$ cat src/rtl/button_pkg.sv
// Shared types and helpers for the push-button conditioner.
package button_pkg;

  typedef enum logic [1:0] {
    IDLE  = 2'd0,
    PRESS = 2'd1,
    HELD  = 2'd2
  } btn_state_t;

  // Bits needed to count 0..max(a,b).
  function automatic int clog2_max(input int a, input int b);
    int m;
    m = (a > b) ? a : b;
    return $clog2(m + 1);
  endfunction

endpackage

$ cat src/rtl/button_channel.sv
// One button channel: synchroniser, tick-sampled debounce with hysteresis,
// edge pulses and the long-press / auto-repeat state machine.
module button_channel
  import button_pkg::*;
#(
  parameter int DEPTH        = 8,
  parameter int LONG_TICKS   = 1000,
  parameter int REPEAT_TICKS = 200
) (
  input  logic       clk,
  input  logic       reset,
  input  logic       tick,
  input  logic       btn,
  output logic       level,
  output logic       rising_edge,
  output logic       falling_edge,
  output logic       both_edge,
  output logic       long_press,
  output logic       repeat_pulse,
  output btn_state_t state_dbg
);

  localparam int HW = clog2_max(LONG_TICKS, REPEAT_TICKS);
  localparam logic [HW-1:0] LONG_LAST = HW'(LONG_TICKS - 1);
  localparam logic [HW-1:0] REP_LAST  = HW'((REPEAT_TICKS == 0) ? 0 : REPEAT_TICKS - 1);
  localparam bit REP_EN = (REPEAT_TICKS != 0);

  logic             sync1, sync2;
  logic [DEPTH-1:0] sh;
  logic             level_q, level_d;
  btn_state_t       state, state_nx;
  logic [HW-1:0]    hold_cnt, hold_nx;
  logic             long_p, rep_p;

  always_ff @(posedge clk or posedge reset) begin
    if (reset) begin
      sync1    <= 1'b0;
      sync2    <= 1'b0;
      sh       <= '0;
      level_q  <= 1'b0;
      level_d  <= 1'b0;
      state    <= IDLE;
      hold_cnt <= '0;
    end else begin
      sync1 <= btn;
      sync2 <= sync1;
      if (tick) sh <= {sync2, sh[DEPTH-1:1]};
      // Level only moves on a unanimous window; mixed samples hold it.
      if (&sh)       level_q <= 1'b1;
      else if (~|sh) level_q <= 1'b0;
      level_d  <= level_q;
      state    <= state_nx;
      hold_cnt <= hold_nx;
    end
  end

  always_comb begin
    state_nx = state;
    hold_nx  = hold_cnt;
    long_p   = 1'b0;
    rep_p    = 1'b0;
    if (!level_q) begin
      // Release wins over any pending tick so no pulse accompanies falling_edge.
      state_nx = IDLE;
      hold_nx  = '0;
    end else begin
      case (state)
        IDLE: begin
          state_nx = PRESS;
          hold_nx  = '0;
        end
        PRESS: begin
          if (tick) begin
            if (hold_cnt == LONG_LAST) begin
              long_p   = 1'b1;
              state_nx = HELD;
              hold_nx  = '0;
            end else begin
              hold_nx = hold_cnt + HW'(1);
            end
          end
        end
        HELD: begin
          if (tick && REP_EN) begin
            if (hold_cnt == REP_LAST) begin
              rep_p   = 1'b1;
              hold_nx = '0;
            end else begin
              hold_nx = hold_cnt + HW'(1);
            end
          end
        end
        default: begin
          state_nx = IDLE;
          hold_nx  = '0;
        end
      endcase
    end
  end

  assign level        = level_q;
  assign rising_edge  = level_q & ~level_d;
  assign falling_edge = ~level_q & level_d;
  assign both_edge    = level_q ^ level_d;
  assign long_press   = long_p;
  assign repeat_pulse = rep_p;
  assign state_dbg    = state;

endmodule

$ cat src/rtl/button_debounce_array.sv
// Multi-channel button conditioner: shared sample-tick divider, optional input
// inversion, and NUM_CH independent button_channel instances.
module button_debounce_array
  import button_pkg::*;
#(
  parameter int NUM_CH       = 4,
  parameter int CLK_DIV      = 100_000,
  parameter int DEPTH        = 8,
  parameter int LONG_TICKS   = 1000,
  parameter int REPEAT_TICKS = 200,
  parameter bit ACTIVE_LOW   = 1'b0
) (
  input  logic                clk,
  input  logic                reset,
  input  logic [NUM_CH-1:0]   in_button,
  output logic [NUM_CH-1:0]   level,
  output logic [NUM_CH-1:0]   rising_edge,
  output logic [NUM_CH-1:0]   falling_edge,
  output logic [NUM_CH-1:0]   both_edge,
  output logic [NUM_CH-1:0]   long_press,
  output logic [NUM_CH-1:0]   repeat_pulse,
  output logic [2*NUM_CH-1:0] state_dbg
);

  localparam int CNT_W = $clog2(CLK_DIV);
  localparam logic [CNT_W-1:0] CNT_LAST = CNT_W'(CLK_DIV - 1);

  logic [CNT_W-1:0]  div_cnt;
  logic              tick;
  logic [NUM_CH-1:0] btn_pol;
  btn_state_t        ch_state [NUM_CH];

  assign tick    = (div_cnt == CNT_LAST);
  assign btn_pol = ACTIVE_LOW ? ~in_button : in_button;

  always_ff @(posedge clk or posedge reset) begin
    if (reset)     div_cnt <= '0;
    else if (tick) div_cnt <= '0;
    else           div_cnt <= div_cnt + CNT_W'(1);
  end

  for (genvar i = 0; i < NUM_CH; i++) begin : g_ch
    button_channel #(
      .DEPTH        (DEPTH),
      .LONG_TICKS   (LONG_TICKS),
      .REPEAT_TICKS (REPEAT_TICKS)
    ) u_ch (
      .clk          (clk),
      .reset        (reset),
      .tick         (tick),
      .btn          (btn_pol[i]),
      .level        (level[i]),
      .rising_edge  (rising_edge[i]),
      .falling_edge (falling_edge[i]),
      .both_edge    (both_edge[i]),
      .long_press   (long_press[i]),
      .repeat_pulse (repeat_pulse[i]),
      .state_dbg    (ch_state[i])
    );
    assign state_dbg[2*i +: 2] = ch_state[i];
  end

endmodule

$ cat config.mk
export PLATFORM = ihp-sg13g2
export DESIGN_NAME = button_debounce_array
export DESIGN_NICKNAME = d
export VERILOG_FILES = /design/src/rtl/button_pkg.sv /design/src/rtl/button_channel.sv /design/src/rtl/button_debounce_array.sv
export SDC_FILE = /design/constraint.sdc
export NUM_CORES = 1
export LEC_CHECK = 0
export BUFFER_PORTS_ARGS = -buffer_cell sg13g2_buf_1
export CORE_UTILIZATION = 52
export CTS_CLUSTER_SIZE = 6
export DETAILED_ROUTE_END_ITERATION = 10
export PLACE_DENSITY = 0.7
export SYNTH_ARGS = -nofsm -noshare
export SYNTH_HDL_FRONTEND = slang
export SYNTH_SLANG_ARGS = --single-unit
$ cat constraint.sdc
create_clock -name clk -period 6.5 [get_ports clk]
set_input_delay 0 -clock clk [delete_from_list [all_inputs] [get_ports clk]]
set_output_delay 0 -clock clk [all_outputs]
set_load 0.02 [all_outputs]
==> reports/metrics.sh, run 1 <==
RUN_STATUS='finished with violations'
VIOLATIONS='max-fanout violations'
FIRST_ITERATION_DETAILED_ROUTING_DRC_COUNT=167
MIN_PERIOD_NS=2.14
FP.COREAREA_SQ_MM=0.0190
PRECTSSETUPSLACK_NS=4.37
SYNTHMUXAREASHARE_PCT=5.84
WL_MICRONS=15700
YOSYS-TOP-CELLS-COUNT='dfrbpq_1 (113), nor2_1 (45), o21ai_1 (39)'
CTS-BUFFERS-INSERTED=49
N_TAP_CELL=0
INITIAL_UTILIZATION_PCT=53.9
POWER-PER-CELL-AREA_mW_PER_MM2=166
SYNTHDOMINANTAREACELLTYPE='dfrbpq_1'
IR_DROP_mV=7.00
DOMINANT_COMBINATIONAL_CELL_FAMILY_BY_AREA_AFTER_SYNTHESIS='simple AND/OR/NAND/NOR gates'
FIRST_GLOBAL_VIAS=4175
CLOCK_GROUP_SHARE_OF_TOTAL_POWER_PCT=51.5
CELL_AT_THE_ROOT_OF_THE_CLOCK_TREE='buf_8'
SETUP_REPAIR_AFTER_GLOBAL_ROUTING_MISSED_ITS_MARGIN='no'
SYNTH.FF_LATCH_COUNT=113
SETUP_VIOLATIONS=0
DRC_ERRORS=0
CTS_TREE='done'
DRT_PRE_ANTENNA_ITERS=5
STATIC-LEAKAGE-POWER_nW=531
FINAL-SEQ-AREA_SQ_MM=0.00554
INSERTION_DELAY_NS=0.36
POST_SYNTH_INST_COUNT=555
NETS=633
DIE-AREA_SQ_MM=0.0308
POST-ROUTE-UTIL_PCT=62.5
POWER.SEQUENTIAL.FRACTION_PCT=47.8
YOSYS-TOP-CELLS-AREA='dfrbpq_1 (54%), mux2_1 (5.8%), o21ai_1 (3.5%)'
POSTCTSRESIZEDCELLS=0
VIAS_PER_CELL=6.33
CLOCK-SINKS=113
N_FILL_CELL=910
ROUTEDLENGTHMETAL2_MICRONS=9140
INTERNAL_POWER_mW=1.68
CLOCKBUFFERDEPTH=3
END_KIND='flop'
CLK_TRANSITION_REPORTED_PATHS_NS=0.02
TOTAL_POWER_mW=1.97
WORSTPATHMAXFANOUT=8
DPL.HPWL_MICRONS=11000
TIMING.MAX_SLEW.REL_SLACK_PCT=82.7
VIAS=4053
SWITCHING_SHARE_PCT=14.7
CLOCK_TREE.HTREE_LEVEL_COUNT=5
POST_SYNTH_INSTANCE_AREA_SQ_MM=0.0102
YOSYS.AREA_SHARE.SIMPLE_PCT=20.2
GRT_RESOURCE_USAGE_TOTAL_PCT=7.24
SYNTH_XOR_XNOR_AREA_SHARE_PCT=4.96
GRT_ANTENNA_BEFORE_REPAIR=0
SLEW_VIOL_FINAL=0
YS.WARNINGS.COUNT=1
MIN-DELAY-PATH-CLASS='input pin to flop'
ARRIVAL_NS=2.38
SYNTH_TOP_FLOP_CELL='dfrbpq_1'
FIN_SETUP_TNS_NS=0
SYNTH.LIB_CELLS_USED.DISTINCT=34
DRT.ANTENNA.VIOLATING_NETS=0
TIGHTEST_SLEW_NS=0.433
PORT_BUFFERS=37
SYNTH_LARGEST_TYPE_AREA_FRACTION_PCT=54.0
GLOBALPLACE.CONGESTION=0.477
SYN-MEAN-INSTANCE-AREA_SQ_UM=18.5
FP.DIEH_MICRONS=175
ROUTED_WIRE_LENGTH_PER_INSTANCE_MICRONS=24.5
FINAL_CRITICAL_PATH_SETUP_SLACK_NS=4.36
WL_METAL4_MICRONS=152
DRV_CAP=0
SYNTH.YOSYS.SEQ_AREA_SHARE_PCT=54.0
GR-TOTAL-OVERFLOW=0
FINAL_HOLD_VIOL_COUNT=0
POST-ROUTE-PERIOD-UTIL_PCT=32.9
AREA.GROWTH.SYNTH_TO_FINAL_PCT=15.9
NUMBER_OF_DIODES=0
SYNTH_COMPOUND_GATE_AREA_SHARE_PCT=8.80
YOSYS.CELL_COUNT.TOP_TYPE='dfrbpq_1'
COMB_POWER_SHARE_PCT=0.7
WORST_CLOCK_SKEW_NS=0.00500
DRV_FANOUT=1
I_O_PIN_COUNT=38
MAPPEDNETLISTNETS=561
SETUP.WORST_PATH.CLASS='flop to flop'
DRIVE_GT1_SHARE_PCT=9.38
DIE_WIDTH_MICRONS=175
MULTI_INPUT_GATE_AREA_SQ_MM=0.00408
GRT_MAX_DEGREE=17
WORSTPATHREQUIRED_NS=6.74
POWER.NET_SWITCHING_mW=0.290
GRT_PASS1_WL_MICRONS=26300
ROW_COUNT=36
METAL3_LENGTH_MICRONS=6370
CRITICAL_PATH.STARTPOINT_TYPE='flop'
FMAXACHIEVABLE_GHz=0.468
REGISTER_TO_REGISTER_SETUP_SLACK_NS=4.36
-- placed cells by master (no fill, tap or decap), drive strengths merged, types with 10 or more instances in the layout --
master  count
mux2       33
or3        10
nand2      25
nor3       10
xor2       20
nand3      27
a21oi      26
nand2b     12
inv        34
nor2b      17
nor2       49
xnor2      15
nor4       15
buf       116
o21ai      39
a21o       22
dfrbpq    113
-- sequential cells by signal (all words and copies together), names as in the netlist --
| name | cells |
|---|---|
| g_ch.u_ch.level_d | 4 |
| g_ch.u_ch.sync1 | 4 |
| div_cnt | 17 |
| g_ch.u_ch.state_dbg | 8 |
| g_ch.u_ch.sh | 32 |
| g_ch.u_ch.sync2 | 4 |
| g_ch.u_ch.level | 4 |
| g_ch.u_ch.hold_cnt | 40 |
-- per-layer routing --
metal / GRT usage [%] / vias to the layer above / share of wire, %
Metal5: 0 / - / 0
Metal4: 0 / 0 / 0.97
Metal3: 10.4 / 42 / 41
Metal2: 19.7 / 1854 / 58
Metal1: - / 2157 / -
-- stage by stage --
| step | cell area, sq um | hold slack, ns | instances |
|---|---|---|---|
| 6_report | 11900 | 0.0904 | 640 |
| 5_1_grt | 11900 | 0.0590 | 640 |
| 4_1_cts | 11900 | 0.0700 | 640 |
| 3_5_place_dp | 10200 | 0.0839 | 571 |
| 3_3_place_gp | 10200 | 0.0845 | 571 |
| 2_1_floorplan | 10200 | 0.0322 | 555 |
-- cell type report --
type / instances / share of cell area, %
Sequential cell: 113 / 46.6
Multi-Input combinational cell: 372 / 34.4
Clock buffer: 49 / 12.7
Timing Repair Buffer: 72 / 4.78
Inverter: 19 / 0.871
Clock inverter: 15 / 0.688
-- logic make-up after synthesis --
| kind of cell | Yosys count |
|---|---|
| buf+inv | 70 |
| flops | 113 |
| mux | 33 |
| xor+xnor | 35 |
| compound gates | 89 |
| simple gates | 215 |
-- worst paths after layout --
| kind | startpoint | endpoint | cells after the start |
|---|---|---|---|
| setup / recovery | div_cnt[9] | g_ch[3].u_ch.hold_cnt[9] | 9 |
| hold / removal | in_button[1] | g_ch[1].u_ch.sync1 | 2 |
| setup reg to reg | div_cnt[9] | g_ch[3].u_ch.hold_cnt[9] | 9 |
| hold reg to reg | g_ch[1].u_ch.sync1 | g_ch[1].u_ch.sync2 | 0 |
| max in group asynchronous | reset | g_ch[2].u_ch.hold_cnt[4] | 6 |
| min in group asynchronous | reset | g_ch[1].u_ch.hold_cnt[3] | 3 |
-- repair_timing --
action,CTS,global route
hold endpoints to repair,6,0
setup buffers,0,0
endpoints found under the setup margin,0,0
hold buffers,5,0
-- worst max-delay path, stage by stage (launching register included) --
cell      delay (ns)
dfrbpq_1        0.20
and2_2          0.13
nand4_1         0.32
nor4_2          0.26
buf_1           0.25
buf_1           0.22
buf_1           0.22
o21ai_1         0.16
or3_1           0.18
a21oi_2         0.07
-- power by group through the flow --
stage | combinational (mW) | sequential, mW | clock (mW)
detailed placement | 0.0116 | 0.948 | 0
global route | 0.0148 | 0.940 | 1.07
CTS | 0.0136 | 0.941 | 1.02
floorplan | 0.00646 | 0.951 | 0
finish | 0.0132 | 0.941 | 1.01
global placement | 0.0115 | 0.948 | 0
Note: power is estimated with default switching activity, not from simulation.
==> run 2, diff against run 1 <==
Settings changed: ABC_AREA set to 1, PLACE_DENSITY 0.7 to 0.74.
Clock period 6.5 ns to 1.8 ns, I/O delays scaled along.
==> reports/metrics.sh, run 2 <==
I_O_PIN_COUNT=38  # unchanged
FINAL_CRITICAL_PATH_SETUP_SLACK_NS=0.111  # -4.25 ns
COMB_POWER_SHARE_PCT=0.9  # +0.2 points
CLK_TRANSITION_REPORTED_PATHS_NS=0.03  # about the same
MAPPEDNETLISTNETS=608  # +8.4%
SYNTH_LARGEST_TYPE_AREA_FRACTION_PCT=57.6  # +3.6 points
WL_MICRONS=15400  # -1.6%
SYNTH.LIB_CELLS_USED.DISTINCT=28  # -18%
CRITICAL_PATH.STARTPOINT_TYPE='flop'
NUMBER_OF_DIODES=0  # unchanged
SYNTH_TOP_FLOP_CELL='dfrbpq_1'
CLOCK-SINKS=113  # unchanged
REG2REG_TO='div_cnt[16]'
SYNTH.FF_LATCH_COUNT=113  # unchanged
YOSYS.CELL_COUNT.TOP_TYPE='dfrbpq_1'
REGISTER_TO_REGISTER_SETUP_SLACK_NS=0.16  # -4.20 ns
SETUP_REPAIR_AFTER_GLOBAL_ROUTING_MISSED_ITS_MARGIN='yes'
SLEW_VIOL_FINAL=0  # unchanged
DIE_WIDTH_MICRONS=171  # -2.6%
REGISTERS_WITH_THE_MOST_FLIP_FLOPS='g_ch.u_ch.hold_cnt x40, g_ch.u_ch.sh x32, div_cnt x17'
STATIC-LEAKAGE-POWER_nW=493  # -7.1%
DPL.HPWL_MICRONS=11200  # +2.0%
POST-ROUTE-UTIL_PCT=61.4  # -1.1 points
N_FILL_CELL=891  # -2.1%
VIAS_PER_CELL=6.00  # -5.3%
DRV_CAP=0  # unchanged
FP.DIEH_MICRONS=171  # -2.6%
SETUP_VIOLATIONS=0  # unchanged
TIMING.MAX_SLEW.REL_SLACK_PCT=89.4  # +6.7 points
CLOCK_GROUP_SHARE_OF_TOTAL_POWER_PCT=38.3  # -13 points
TIGHTEST_SLEW_NS=0.266  # -0.167 ns
MIN-DELAY-PATH-CLASS='input pin to flop'
DRC_ERRORS=0  # unchanged
HOLD_PATH_STARTPOINT='in_button[3]'
CTS_TREE='done'
VIAS=4277  # +5.5%
IR_DROP_mV=19.4  # +180%
VIOLATIONS='max-fanout violations'
INTERNAL_POWER_mW=4.74  # +180%
DRT_PRE_ANTENNA_ITERS=4  # -1
WHS_ENDPOINT='g_ch[3].u_ch.sync1'
ROUTED_WIRE_LENGTH_PER_INSTANCE_MICRONS=21.6  # -12%
GRT_ANTENNA_BEFORE_REPAIR=0  # unchanged
POWER.SEQUENTIAL.FRACTION_PCT=60.8  # +13 points
END_KIND='output pin'
MIN_PERIOD_NS=1.69
POST-ROUTE-PERIOD-UTIL_PCT=93.9
REG2REG_DEPTH=11  # +2
YS.WARNINGS.COUNT=1  # unchanged
LARGEST_REG_FLOPS=40  # unchanged
POST_SYNTH_INSTANCE_AREA_SQ_MM=0.00961  # -6.3%
FINAL-SEQ-AREA_SQ_MM=0.00554  # about the same
CRIT-REG2REG-LAUNCH='div_cnt[0]'
SYNTH.YOSYS.SEQ_AREA_SHARE_PCT=57.6  # +3.6 points
SWITCHING_SHARE_PCT=14.8  # +0.11 points
CTS-BUFFERS-INSERTED=49  # unchanged
GRT_MAX_DEGREE=17  # unchanged
SYN-MEAN-INSTANCE-AREA_SQ_UM=16.0  # -14%
AREA.GROWTH.SYNTH_TO_FINAL_PCT=14.5
FMAXACHIEVABLE_GHz=0.592
ROW_COUNT=35  # -2.8%
CLOCK_TREE.HTREE_LEVEL_COUNT=5  # unchanged
RUN_STATUS='finished with violations'
SETUP.WORST_PATH.CLASS='flop to output pin'
MULTI_INPUT_GATE_AREA_SQ_MM=0.00327  # -20%
FINAL_HOLD_VIOL_COUNT=0  # unchanged
FIRST_GLOBAL_VIAS=4343  # +4.0%
DRV_FANOUT=1  # unchanged
YOSYS-TOP-CELLS-COUNT='dfrbpq_1 (113), inv_1 (104), nand2_1 (61)'
DRIVE_GT1_SHARE_PCT=10.8  # +1.4 points
POST_SYNTH_INST_COUNT=602  # +8.5%
POWER.NET_SWITCHING_mW=0.826  # +180%
LAYOUT.CELLS.MOST_COMMON='inv_1'
STARTPOINT='g_ch[1].u_ch.hold_cnt[0]'
WORSTPATHREQUIRED_NS=1.80  # -4.94 ns
CELL_AT_THE_ROOT_OF_THE_CLOCK_TREE='buf_4'
POWER-PER-CELL-AREA_mW_PER_MM2=506  # +210%
MIN_PATH_CELLS=2  # unchanged
GR-TOTAL-OVERFLOW=0  # unchanged
DRT.ANTENNA.VIOLATING_NETS=0  # unchanged
GRT_PASS1_WL_MICRONS=25400  # -3.3%
PORT_BUFFERS=37  # unchanged
WORST_CLOCK_SKEW_NS=0.00810  # +0.00309 ns
WORSTPATHMAXFANOUT=4  # -4
GLOBALPLACE.CONGESTION=0.482  # +0.96%
N_TAP_CELL=0  # unchanged
CLOCKBUFFERDEPTH=3  # unchanged
SYNTHDOMINANTAREACELLTYPE='dfrbpq_1'
INSERTION_DELAY_NS=0.42  # +0.06 ns
ARRIVAL_NS=1.69  # -0.69 ns
FIRST_ITERATION_DETAILED_ROUTING_DRC_COUNT=198  # +19%
FINAL_CELL_MIX='inv_1 (117), dfrbpq_1 (112), buf_1 (66)'
GRT_RESOURCE_USAGE_TOTAL_PCT=7.37  # +0.13 points
YOSYS-TOP-CELLS-AREA='dfrbpq_1 (58%), inv_1 (5.9%), nand2_1 (4.6%)'
FP.COREAREA_SQ_MM=0.0179  # -5.8%
INITIAL_UTILIZATION_PCT=53.6  # -0.29 points
REGMOSTFLOPS='g_ch.u_ch.hold_cnt'
PRECTSSETUPSLACK_NS=0.0979  # -4.27 ns
NETS=706  # +12%
DIE-AREA_SQ_MM=0.0292  # -5.0%
## run 2: worst max path at each step
stage / cells after the start / slack (ns) / to
floorplan: 9 / 0.40 / div_cnt[16]
finish: 8 / 0.11 / long_press[1]
detailed placement: 10 / 0.1 / div_cnt[16]
global placement: 10 / 0.17 / div_cnt[16]
global route: 8 / -0.08 / long_press[1]
CTS: 8 / 0.02 / long_press[2]
## run 2: power groups by stage
stage	Sequential, mW	Combinational, mW	Clock (mW)
after floorplan	3.43	0.0232	0
after global placement	3.42	0.0419	0
after detailed placement	3.42	0.0428	0
after CTS	3.39	0.0496	2.15
after global routing	3.38	0.0541	2.29
final	3.39	0.0489	2.13
## run 2: through the flow
step | hold slack (ns) | setup TNS [ns] | total power [mW] | area (sq um) | std cells
detailed placement | 0.0845 | 0 | 3.47 | 9890 | 640
CTS | 0.0192 | 0 | 5.58 | 10900 | 710
global placement | 0.0846 | 0 | 3.46 | 9890 | 640
finish | 0.0352 | 0 | 5.57 | 11000 | 713
global route | 0.0122 | -0.0770 | 5.73 | 11000 | 713
floorplan | 0.0322 | 0 | 3.45 | 9610 | 602
## run 2: cell type report
type | count | share of cell area [%]
Sequential cell | 113 | 50.4
Multi-Input combinational cell | 348 | 29.8
Clock buffer | 49 | 7.79
Timing Repair Buffer | 83 | 6.09
Inverter | 105 | 5.25
Clock inverter | 15 | 0.742
## run 2: layer usage
layer / up-vias / track usage [%] / wire length [microns] / part of all wire [%]
Metal1: 2262 / - / - / -
Metal2: 1931 / 18.8 / 8240 / 53
Metal3: 82 / 11.4 / 6680 / 43
Metal4: 2 / 0.0938 / 487 / 3.2
Metal5: - / 0 / 6 / 0.039
## run 2: logic make-up after synthesis
family	share of synthesized area (%)
AND/OR/NAND/NOR	22.2
buffers and inverters	8.69
flip-flops	57.6
AO/OA/AOI/OAI	8.80
XOR/XNOR	1.36
multiplexers	1.32
## run 2: critical path, cell delays in order (launching register included)
cell      delay, ns
dfrbpq_1       0.18
inv_1          0.08
nor3_2         0.17
nand3_1        0.13
inv_1          0.05
nand4_1        0.20
nor3_2         0.17
nor2b_1        0.16
buf_1          0.14
## run 2: timing repair
item,in CTS,in global routing
setup buffers,1,3
gates resized for setup,3,13
endpoints found under the setup margin,2,14
hold buffers,5,0
pin swaps,1,2
hold endpoints to repair,19,0
gates cloned,0,0
==> run 3, diff against run 2 <==
Settings changed: PLACE_DENSITY 0.74 to unset, PLACE_DENSITY_LB_ADDON set to 0.12, SYNTH_HIERARCHICAL set to 1.
==> reports/metrics.sh, run 3 <==
RUN_STATUS='finished with violations'
VIOLATIONS='max-fanout violations'
CLOCK-SINKS=113  # unchanged
DPL_CELL_AREA_SQ_MM=0.0103  # +4.0%
MAPPEDNETLISTNETS=638  # +4.9%
CTS_TREE='done'
FINAL_CELL_MIX='dfrbpq_1 (110), inv_1 (106), nand2_1 (78)'
WORST_HOLD_SLACK_NS=0.0349  # -0.000367 ns
FP.DIEH_MICRONS=172  # +0.85%
CLK_TRANSITION_REPORTED_PATHS_NS=0.04  # about the same
DRT.ANTENNA.VIOLATING_NETS=0  # unchanged
SETUP_REPAIR_AFTER_GLOBAL_ROUTING_MISSED_ITS_MARGIN='yes'
YOSYS-TOP-CELLS-AREA='dfrbpq_1 (56%), nand2_1 (5.8%), nor2_1 (5.6%)'
CTS-BUFFERS-INSERTED=49  # unchanged
POWER-PER-CELL-AREA_mW_PER_MM2=479  # -5.5%
GRT_ANTENNA_BEFORE_REPAIR=0  # unchanged
VIAS=4531  # +5.9%
FP.COREAREA_SQ_MM=0.0181  # +1.1%
DIE-AREA_SQ_MM=0.0297  # +1.7%
SYNTH.FF_LATCH_COUNT=113  # unchanged
FIRST_ITERATION_DETAILED_ROUTING_DRC_COUNT=218  # +10%
PORT_BUFFERS=37  # unchanged
DRIVE_GT1_SHARE_PCT=15.1  # +4.3 points
MIN-DELAY-PATH-CLASS='input pin to flop'
GR-TOTAL-OVERFLOW=0  # unchanged
N_TAP_CELL=0  # unchanged
NUMBER_OF_DIODES=0  # unchanged
DRV_FANOUT=1  # unchanged
CLOCKBUFFERDEPTH=3  # unchanged
AREA.GROWTH.SYNTH_TO_FINAL_PCT=18.3
I_O_PIN_COUNT=38  # unchanged
MIN_PERIOD_NS=1.73  # +0.0435 ns
HOLD_PATH_STARTPOINT='in_button[3]'
SYNTH_LARGEST_TYPE_AREA_FRACTION_PCT=56.4  # -1.2 points
DIE_WIDTH_MICRONS=172  # +0.85%
POST-ROUTE-PERIOD-UTIL_PCT=96.3  # +2.4 points
TOTAL_POWER_mW=5.55  # -0.26%
SYNTHDOMINANTAREACELLTYPE='dfrbpq_1'
FIN_SETUP_TNS_NS=0  # unchanged
YOSYS-TOP-CELLS-COUNT='dfrbpq_1 (113), inv_1 (98), nand2_1 (78)'
LAYOUT.CELLS.MOST_COMMON='dfrbpq_1'
ARRIVAL_NS=1.73  # +0.04 ns
STARTPOINT='div_cnt[15]'
FIRST_GLOBAL_VIAS=4581  # +5.5%
WORSTPATHMAXFANOUT=7  # +3
REGMOSTFLOPS='g_ch.u_ch/hold_cnt'
GRT_PASS1_WL_MICRONS=26300  # +3.5%
TIGHTEST_SLEW_NS=0.256  # -0.00981 ns
CLOCK_TREE.HTREE_LEVEL_COUNT=5  # unchanged
IR_DROP_mV=3.37  # -83%
DRV_CAP=0  # unchanged
GLOBALPLACE.CONGESTION=0.490  # +1.8%
ROUTED_WIRE_LENGTH_PER_INSTANCE_MICRONS=19.9  # -8.0%
SYNTH.LIB_CELLS_USED.DISTINCT=27  # -3.6%
TIMING.MAX_SLEW.REL_SLACK_PCT=89.8  # +0.39 points
VIAS_PER_CELL=5.82  # -3.0%
SYN-MEAN-INSTANCE-AREA_SQ_UM=15.5  # -2.7%
N_FILL_CELL=917  # +2.9%
YOSYS.CELL_COUNT.TOP_TYPE='dfrbpq_1'
POST_SYNTH_INST_COUNT=632  # +5.0%
SLEW_VIOL_FINAL=0  # unchanged
END_KIND='output pin'
DRT_PRE_ANTENNA_ITERS=4  # unchanged
POST-ROUTE-CELL-AREA_SQ_MM=0.0116  # +5.5%
LARGEST_REG_FLOPS=40  # unchanged
DPL.HPWL_MICRONS=11000  # -2.0%
ROW_COUNT=35  # unchanged
STATIC-LEAKAGE-POWER_nW=468  # -5.2%
WL_MICRONS=15500  # +0.49%
CELL_AT_THE_ROOT_OF_THE_CLOCK_TREE='buf_4'
CRIT-REG2REG-LAUNCH='div_cnt[0]'
GRT_MAX_DEGREE=17  # unchanged
SYNTH_TOP_FLOP_CELL='dfrbpq_1'
SYNTH.YOSYS.SEQ_AREA_SHARE_PCT=56.4  # -1.2 points
WORST_CLOCK_SKEW_NS=0.00591  # -0.00218 ns
INITIAL_UTILIZATION_PCT=54.2  # +0.57 points
SETUP_VIOLATIONS=0  # unchanged
POST_SYNTH_INSTANCE_AREA_SQ_MM=0.00981  # +2.1%
FMAXACHIEVABLE_GHz=0.577  # -2.5%
FINAL-SEQ-AREA_SQ_MM=0.00554  # about the same
FINAL_HOLD_VIOL_COUNT=0  # unchanged
CRITICAL_PATH.STARTPOINT_TYPE='flop'
SETUP.WORST_PATH.CLASS='flop to output pin'
MULTI_INPUT_GATE_AREA_SQ_MM=0.00368  # +12%
YS.WARNINGS.COUNT=7  # +6
GRT_RESOURCE_USAGE_TOTAL_PCT=7.44  # +0.075 points
REGISTERS_WITH_THE_MOST_FLIP_FLOPS='g_ch.u_ch/hold_cnt x40, g_ch.u_ch/sh x32, div_cnt x17'
INSERTION_DELAY_NS=0.42  # about the same
POST-ROUTE-UTIL_PCT=64.1  # +2.7 points
NETS=772  # +9.3%
WORSTPATHREQUIRED_NS=1.80  # about the same
DRC_ERRORS=0  # unchanged
[run 3: cell count changes after synthesis, moves of 5 or more]
cell / delta
mux2_1: -7
a21o_1: -5
nand2_2: +19
nand3_1: +43
a21oi_1: -7
nand2_1: +17
nor3_1: -13
nor4_1: -7
nor2_1: +26
xor2_1: +5
inv_1: -6
nor2_2: +6
buf_1: -28
[run 3: power by group]
| part | switching (mW) | internal [mW] | total, mW |
|---|---|---|---|
| sequential | 0.00108 | 3.39 | 3.39 |
| clock | 0.777 | 1.34 | 2.12 |
| combinational | 0.0349 | 0.0124 | 0.0474 |
| total | 0.813 | 4.74 | 5.55 |
[run 3: timing repair]
action,in CTS,in global routing
resized for setup,6,33
hold endpoints to repair,7,0
setup buffers,2,14
setup endpoints to repair,7,11
pin swaps,4,7
hold buffers,5,0
[run 3: cell families after synthesis]
| logic type | synth area share [%] |
|---|---|
| XOR/XNOR | 1.48 |
| AND/OR/NAND/NOR | 29.1 |
| AO/OA/AOI/OAI | 6.53 |
| buffers and inverters | 6.47 |
| flip-flops | 56.4 |
[run 3: layer usage]
metal	wire length (microns)	vias up	track usage, %	part of all wire, %
Metal5	4	-	0	0.026
Metal4	244	2	0	1.6
Metal3	6550	52	11.0	42
Metal2	8680	2038	19.7	56
Metal1	-	2439	-	-
[run 3: layout make-up]
type | count | area share, %
Clock buffer | 49 | 7.38
Clock inverter | 15 | 0.704
Inverter | 102 | 5.08
Multi-Input combinational cell | 409 | 31.7
Sequential cell | 113 | 47.8
Timing Repair Buffer | 91 | 7.35
[run 3: critical path: stages (launching register included)]
cell,delay (ns)
dfrbpq_1,0.22
nand3_1,0.13
nor4_2,0.11
nand3_1,0.17
inv_2,0.09
buf_2,0.10
buf_8,0.07
inv_2,0.05
nor3_2,0.12
and3_1,0.15
buf_2,0.11
[run 3: per-stage QoR]
step | setup WS (ns) | std cells
2_1_floorplan | 0.381 | 632
3_3_place_gp | 0.178 | 694
3_5_place_dp | 0.101 | 694
4_1_cts | 0.00490 | 765
5_1_grt | -0.129 | 779
6_report | 0.0672 | 779
[run 3: worst paths after layout]
kind | to | slack, ns | cells past startpoint
min | g_ch[3].u_ch/sync1 | 0.03 | 2
min in group asynchronous | div_cnt[4] | 0.36 | 3
max in group asynchronous | g_ch[1].u_ch/sync1 | 0.94 | 5
max | long_press[0] | 0.07 | 10
min reg2reg | g_ch[1].u_ch/sync2 | 0.20 | 0
max reg2reg | div_cnt[16] | 0.10 | 11
